<file path="src/rtl/conv_pkg.sv">
// Shared operand types and default sizing for the conv core datapath.
package conv_pkg;
   localparam int FEED_IFM_WIDTH = 80;
   localparam int FEED_WGT_WIDTH = 24;
   localparam int FEED_DEPTH     = 4;

   typedef logic [FEED_IFM_WIDTH-1:0] ifm_t;
   typedef logic [FEED_WGT_WIDTH-1:0] wgt_t;
endpackage

</file>
<file path="src/rtl/feeder_fifo.sv">
// Synchronous FIFO with valid/ready push side and a registered head word
// that is loaded only when a pop request finds data available.
module feeder_fifo #(
   parameter int WIDTH = 8,
   parameter int DEPTH = 4
) (
   input  logic                       clk,
   input  logic                       rstn,
   input  logic                       push_valid,
   input  logic [WIDTH-1:0]           push_data,
   output logic                       push_ready,
   input  logic                       pop_req,
   output logic                       popped,
   output logic [WIDTH-1:0]           head,
   output logic [$clog2(DEPTH):0]     level
);
   localparam int AW = $clog2(DEPTH);

   logic [AW:0]      wr_ptr;
   logic [AW:0]      rd_ptr;
   logic [WIDTH-1:0] mem [DEPTH];
   logic             push;

   // Pointers carry one extra bit so full and empty are distinguishable.
   assign level      = wr_ptr - rd_ptr;
   assign push_ready = (level != (AW+1)'(DEPTH));
   assign push       = push_valid && push_ready;
   assign popped     = pop_req && (level != '0);

   always_ff @(posedge clk or negedge rstn) begin
      if (!rstn) begin
         wr_ptr <= '0;
         rd_ptr <= '0;
         head   <= '0;
      end else begin
         if (push) wr_ptr <= wr_ptr + 1'b1;
         if (popped) begin
            rd_ptr <= rd_ptr + 1'b1;
            head   <= mem[rd_ptr[AW-1:0]];
         end
      end
   end

   // NOTE: storage has no reset; resetting the pointers already makes every entry invalid.
   always_ff @(posedge clk) begin
      if (push) mem[wr_ptr[AW-1:0]] <= push_data;
   end
endmodule

</file>
<file path="src/rtl/conv_feeder.sv">
// Operand feeder: two independent FIFOs answering the conv core's read strobes,
// plus per-channel sticky underflow flags and served-word counters.
module conv_feeder import conv_pkg::*; #(
   parameter int IFM_WIDTH = FEED_IFM_WIDTH,
   parameter int WGT_WIDTH = FEED_WGT_WIDTH,
   parameter int DEPTH     = FEED_DEPTH,
   parameter int CNT_WIDTH = 16
) (
   input  logic                     clk,
   input  logic                     rstn,
   input  logic                     start_conv,
   input  logic                     s_ifm_valid,
   output logic                     s_ifm_ready,
   input  logic [IFM_WIDTH-1:0]     s_ifm_data,
   input  logic                     s_wgt_valid,
   output logic                     s_wgt_ready,
   input  logic [WGT_WIDTH-1:0]     s_wgt_data,
   input  logic                     ifm_read,
   input  logic                     wgt_read,
   output logic [IFM_WIDTH-1:0]     ifm_group,
   output logic [WGT_WIDTH-1:0]     wgt_group,
   output logic [$clog2(DEPTH):0]   ifm_level,
   output logic [$clog2(DEPTH):0]   wgt_level,
   output logic                     ifm_underflow,
   output logic                     wgt_underflow,
   output logic [CNT_WIDTH-1:0]     ifm_served,
   output logic [CNT_WIDTH-1:0]     wgt_served
);
   logic ifm_pop, wgt_pop;
   logic ifm_starved, wgt_starved;

   feeder_fifo #(.WIDTH(IFM_WIDTH), .DEPTH(DEPTH)) u_ifm_fifo (
      .clk        (clk),
      .rstn       (rstn),
      .push_valid (s_ifm_valid),
      .push_data  (s_ifm_data),
      .push_ready (s_ifm_ready),
      .pop_req    (ifm_read),
      .popped     (ifm_pop),
      .head       (ifm_group),
      .level      (ifm_level)
   );

   feeder_fifo #(.WIDTH(WGT_WIDTH), .DEPTH(DEPTH)) u_wgt_fifo (
      .clk        (clk),
      .rstn       (rstn),
      .push_valid (s_wgt_valid),
      .push_data  (s_wgt_data),
      .push_ready (s_wgt_ready),
      .pop_req    (wgt_read),
      .popped     (wgt_pop),
      .head       (wgt_group),
      .level      (wgt_level)
   );

   assign ifm_starved = ifm_read && (ifm_level == '0);
   assign wgt_starved = wgt_read && (wgt_level == '0);

   // start_conv clears, but an underflow or pop in the same cycle still counts.
   always_ff @(posedge clk or negedge rstn) begin
      if (!rstn) begin
         ifm_underflow <= 1'b0;
         wgt_underflow <= 1'b0;
         ifm_served    <= '0;
         wgt_served    <= '0;
      end else if (start_conv) begin
         ifm_underflow <= ifm_starved;
         wgt_underflow <= wgt_starved;
         ifm_served    <= CNT_WIDTH'(ifm_pop);
         wgt_served    <= CNT_WIDTH'(wgt_pop);
      end else begin
         ifm_underflow <= ifm_underflow | ifm_starved;
         wgt_underflow <= wgt_underflow | wgt_starved;
         ifm_served    <= ifm_served + CNT_WIDTH'(ifm_pop);
         wgt_served    <= wgt_served + CNT_WIDTH'(wgt_pop);
      end
   end
endmodule
</file>
<file path="config.mk">
export PLATFORM = ihp-sg13g2
export DESIGN_NAME = conv_feeder
export DESIGN_NICKNAME = d
export VERILOG_FILES = /design/src/rtl/conv_pkg.sv /design/src/rtl/feeder_fifo.sv /design/src/rtl/conv_feeder.sv
export SDC_FILE = /design/constraint.sdc
export NUM_CORES = 1
export LEC_CHECK = 0
export BUFFER_PORTS_ARGS = -buffer_cell sg13g2_buf_2
export CORE_MARGIN = 22
export CORE_UTILIZATION = 63
export CTS_CLUSTER_SIZE = 5
export DETAILED_ROUTE_END_ITERATION = 8
export PLACE_DENSITY_LB_ADDON = 0.05
export SKIP_LAST_GASP = 1
export SYNTH_ARGS = -nofsm -noshare
export SYNTH_HDL_FRONTEND = slang
export SYNTH_SLANG_ARGS = --single-unit
export TNS_END_PERCENT = 1
</file>
<file path="constraint.sdc">
create_clock -name clk -period 2.1 [get_ports clk]
set_input_delay 0.21 -clock clk [delete_from_list [all_inputs] [get_ports clk]]
set_output_delay 0.21 -clock clk [all_outputs]
set_load 0.05 [all_outputs]
</file>
* Word level (Yosys, flattened, before mapping)
Memories as Yosys holds them, arrays and structs flattened. A register that Yosys moved wholly into a read port is not among the register bits.
Cells that the tools add are included.
** Operators by class
- Add/subtract/negate cells :: 8
- Equality and inequality tests :: 2
- Mux-type cells :: 8
- Bitwise logic cells :: 2
- Reduce and logical (&&, ||, !) cells :: 12
** Operators with widths (count)
- adder 16 x 1 -> 16 bit :: 2
- 2-to-1 mux 16 bit :: 2
- adder 3 x 1 -> 3 bit (second input constant) :: 4
- logical AND 1 bit :: 6
- zero test 3 bit :: 2
- 2-to-1 mux 1 bit :: 6
- inequality test 3 bit (second input constant) :: 2
- nonzero test 3 bit :: 2
- subtractor 3 bit :: 2
- zero test 1 bit :: 2
- OR 1 bit :: 2
** Word-level totals
- Register bits after elaboration :: 46
- RAM bits :: 416
- Bits of input ports :: 111
- Output and inout port bits :: 146
- Word-level logic and storage cells :: 42
- Memories kept :: 2
** Memory list
- u_ifm_fifo.mem :: depth 4, bits a word 80, rd ports 1, clocked after Yosys merged registers in 1, write ports 1, line feeder_fifo.sv:21 : logic [WIDTH-1:0] mem [DEPTH];
- u_wgt_fifo.mem :: depth 4, bits a word 24, rd ports 1, clocked after Yosys merged registers in 1, write ports 1, line feeder_fifo.sv:21

* Logic depth before layout (Yosys ltp)
- Depth in word-level cells :: 5
- Depth in mapped cells :: 9
- Mapped depth without buffers :: 4

* Cells and area by module
Synthesis repeated with hierarchy kept, for this count alone.
** Second synthesis, totals
- Cell total of the unflattened synthesis :: 1482
- Area, all modules :: 44632.4 sq um
** Modules (own cells, without submodules)
- feeder_fifo (u_ifm_fifo) :: instances 1, cells an instance 987, area an instance 31630.4 sq um, sequential area each 19889.5 sq um
- feeder_fifo (u_wgt_fifo) :: instances 1, cells an instance 327, area an instance 9991.9 sq um, sequential area each 6172.6 sq um
- conv_feeder :: instances 1, cells an instance 168, area an instance 3010.1 sq um, sequential area each 1665.6 sq um

* Worst setup path before layout
Ideal clock, no wire load.
- Path kind :: register to register
- From :: register wgt_served[6]
- To :: register wgt_served[15]
- Setup time :: 122 ps
- Data arrival time :: 1184 ps
- Data required time :: 1978 ps
- Setup slack :: 794 ps
- Stages on the path, launching flop included :: 7
- Path buffers :: 2
- Clock period less this slack :: 1306 ps
- Cells stage by stage :: dfrbpq_1 -> buf_1 -> nand4_1 -> or4_1 -> buf_1 -> nor3_1 -> mux2_1
** Between the ends
- Longest elaborated chain between the ends :: 2
** RTL lines
- start, declared :: line conv_feeder.sv:27 : output logic [CNT_WIDTH-1:0] wgt_served
- start signal, assigned :: line conv_feeder.sv:70 : wgt_served <= CNT_WIDTH'(wgt_pop);
- start signal, assigned :: line conv_feeder.sv:75 : wgt_served <= wgt_served + CNT_WIDTH'(wgt_pop);
- adder 16 x 1 -> 16 bit :: line conv_feeder.sv:75
- 2-to-1 mux 16 bit :: line conv_feeder.sv:66 : end else if (start_conv) begin
No other way between the ends.
A chain may end at the register's enable or synchronous reset.

* Worst setup path in the final report
- From :: register u_wgt_fifo.rd_ptr[1]
- To :: output wgt_level[2]
** Between the ends
- Longest elaborated chain between the ends :: 1
** RTL lines
- start, declared :: line feeder_fifo.sv:20 : logic [AW:0] rd_ptr;
- start signal, assigned :: line feeder_fifo.sv:38 : rd_ptr <= rd_ptr + 1'b1;
- subtractor 3 bit :: line feeder_fifo.sv:25 : assign level = wr_ptr - rd_ptr;
- end, declared :: line conv_feeder.sv:23 : output logic [$clog2(DEPTH):0] wgt_level,
No other way between the ends.

==> metrics.txt <==
status finished, violations left; failing checks fanout limit; total track usage 0.109; Fill cells 2255; synthesized area 46300 sq um; Pwr Density 897 nW/um^2; Setup Viol. Count Final 0; Seq/Total Area, Yosys 0.599; Worst Skew 0.0146 ns; post-synthesis compound-gate area fraction 0.00596; H-Tree Depth 5; post-cts resize count 0; worst hold path type input pin to asynchronous set/reset pin; pins over their fanout limit 1; Post-CTS Setup Bufs 0; CTS Hold Bufs 108; core area 72700 sq um; measured slew at the worst slew-check pin 0.481 ns; Post-Route Utilization 0.815; share of cells above drive strength 1 0.180; root buf cell buf_8; vias in the first global route 16574; Critical Path AT 1.63 ns; Metal2 wire length 46900 um; minimum clock period 1.84 ns; antenna-violating nets left 0; Post-Synthesis Cells 1544; number of max-cap violations 0; drt total wl 83200 um; count of pins over their slew limit 0; area taken by flip-flops and latches 27700 sq um; Via-to-Cell Ratio 5.83; GP Congestion 0.522; largest family of logic cells by synthesized area multiplexers; syn_area_per_cell 30.0 sq um; DR iter-0 viols 690; I/O Pins 257; RSZ-0062 raised after global routing no; FMAX 0.543 GHz; CTS Sinks 566; DR pass1 iterations 4; multiplexer area fraction after synthesis 0.296; CTS tree built; Area Growth Syn to Fin 28.0%; Skew-Pair Late Insertion Delay 0.49 ns; xor and xnor area share after synthesis 0.00753; reg2reg start u_ifm_fifo.rd_ptr[1]; Layout Cells excl Fill 2543; wire per inst 32.7 um; Taps Inserted 0; worst vdd ir 33.2 mV; Max-slew headroom 0.808; endpoints failing hold 0; simple-gate share of the synthesized area 0.0282; area occupied by multi-input gates 15600 sq um; leakage 1450 nW; Synth cell types 30; register bit count reported by yosys 566; Die Wd 315 um; die span in y 315 um; WL Metal3 35500 um; total number of vias 14817; layout net count 2640; deepest clock path buffer count 4; WP data required 1.89 ns; CP Capture Type output port; placed cells 2256; IO buf count 256; yosys warns 1; clock-pin slew on the worst setup and hold paths 0.02 ns; first-pass GRT wire length 126000 um; largest net degree at the start of global routing 17; TritonCTS buffer count 163; Reg-to-Reg End u_ifm_fifo.mem[3][12]; ys flop type dfrbpq_1; r2r setup slk 0.28 ns; area of the die 99200 sq um; Starting Density 0.637; CP Launch Type flop; R2R cell count 6; Fin Setup TNS 0 ns; Final period util 0.878; DRC viols 0; Critical Path Fanout Max 8; path type of the worst setup path flop to output port; Post-DP HPWL 59800 um; std cell rows 71; initial antenna violation count 0; WL Metal4 817 um; grt ovf 0; n_diodes 0
[sequential cells by signal, indices dropped and copies added, names as in the netlist, 16 cells and up]
name and flops:
wgt_served 16, u_ifm_fifo.mem 320, u_wgt_fifo.head 24, ifm_served 16, u_wgt_fifo.mem 96, u_ifm_fifo.head 80
[worst max-delay path, cell delays in order, from the launching register on]
cell and delay (ns):
dfrbpq_1 0.33, buf_1 0.28, nand2_1 0.11, a21oi_1 0.10, xnor2_1 0.13, buf_2 0.19
[synthesized netlist by cell type (all sizes together), types with 4 or more instances]
cell / n / area [sq um]
and3: 6 / 76.2
nand3b: 5 / 63.5
mux4: 104 / 3960
nor3: 13 / 118
nand2: 14 / 102
nand4: 18 / 196
buf: 130 / 2800
dfrbpq: 566 / 27700
a21oi: 15 / 136
nand3: 15 / 136
nor2: 22 / 160
nor2b: 16 / 145
o21ai: 13 / 118
xnor2: 21 / 305
and4: 4 / 58.1
inv: 18 / 99.8
or3: 10 / 127
mux2: 537 / 9740
[cell families (layout without fill, tap and decap cells)]
group | after synthesis | in the layout
mux | 641 | 641
flops | 566 | 566
buf+inv | 148 | 732
simple gates | 134 | 134
compound gates | 30 | 30
xor+xnor | 24 | 24
other cells | 1 | 416
[report_power, final]
| part | internal (W) | total [W] | switching [W] |
|---|---|---|---|
| Combinational | 0.00761 | 0.0139 | 0.00632 |
| Clock | 0.0111 | 0.0153 | 0.00416 |
| Sequential | 0.0220 | 0.0239 | 0.00199 |
| Total | 0.0407 | 0.0531 | 0.0125 |
[how the worst max path moves through the flow]
stage	startpoint	cells past startpoint	to
CTS	u_wgt_fifo.rd_ptr[1]	5	wgt_level[2]
finish	u_wgt_fifo.rd_ptr[1]	5	wgt_level[2]
global route	u_ifm_fifo.rd_ptr[1]	6	u_ifm_fifo.mem[3][13]
floorplan	wgt_served[6]	6	wgt_served[15]
detailed placement	u_ifm_fifo.rd_ptr[1]	6	u_ifm_fifo.mem[3][15]
global placement	u_ifm_fifo.rd_ptr[1]	6	u_ifm_fifo.mem[3][17]
[cell usage in the layout, fill, tap and decap left out]
cell / count
dfrbpq_1: 566
mux2_1: 537
tiehi: 416
buf_2: 273
buf_1: 147
buf_16: 144
dlygate4sd3_1: 108
mux4_1: 104
buf_8: 36
nor2_1: 22
xnor2_1: 21
inv_1: 18
nand4_1: 18
nor2b_1: 16
a21oi_1: 15
nand3_1: 15
nand2_1: 14
nor3_1: 13
o21ai_1: 13
or3_1: 10
and3_1: 6
nand3b_1: 5
buf_4: 5
and4_1: 4
xor2_1: 3
or4_1: 3
and2_1: 3
nor4_1: 3
nand2b_1: 2
a22oi_1: 2
inv_2: 1
[layout make-up]
cell class,instances,share of cell area
Sequential cell,566,0.468
Tie cell,416,0.0510
Inverter,18,0.00168
Timing Repair Buffer,535,0.0916
Multi-Input combinational cell,829,0.264
Clock buffer,178,0.124
Clock inverter,1,0.0000919
[routing by layer]
layer   vias up  part of all wire  track usage
Metal1     7814                 -            -
Metal2     6860              0.56        0.279
Metal3      143              0.43        0.168
Metal4        0            0.0098     0.000950
Metal5        -                 0            0
[stage by stage]
stage	area (sq um)	worst slack [ns]	hold slack [ns]	total power, W
after floorplan	49300	0.794	0.264	0.0353
after global placement	50100	0.367	0.277	0.0374
after detailed placement	50100	0.275	0.285	0.0378
after CTS	59200	0.225	0.0666	0.0533
after global routing	59200	0.0525	0.0768	0.0550
final	59200	0.257	0.0979	0.0531
Power figures use the tool's default switching activity.
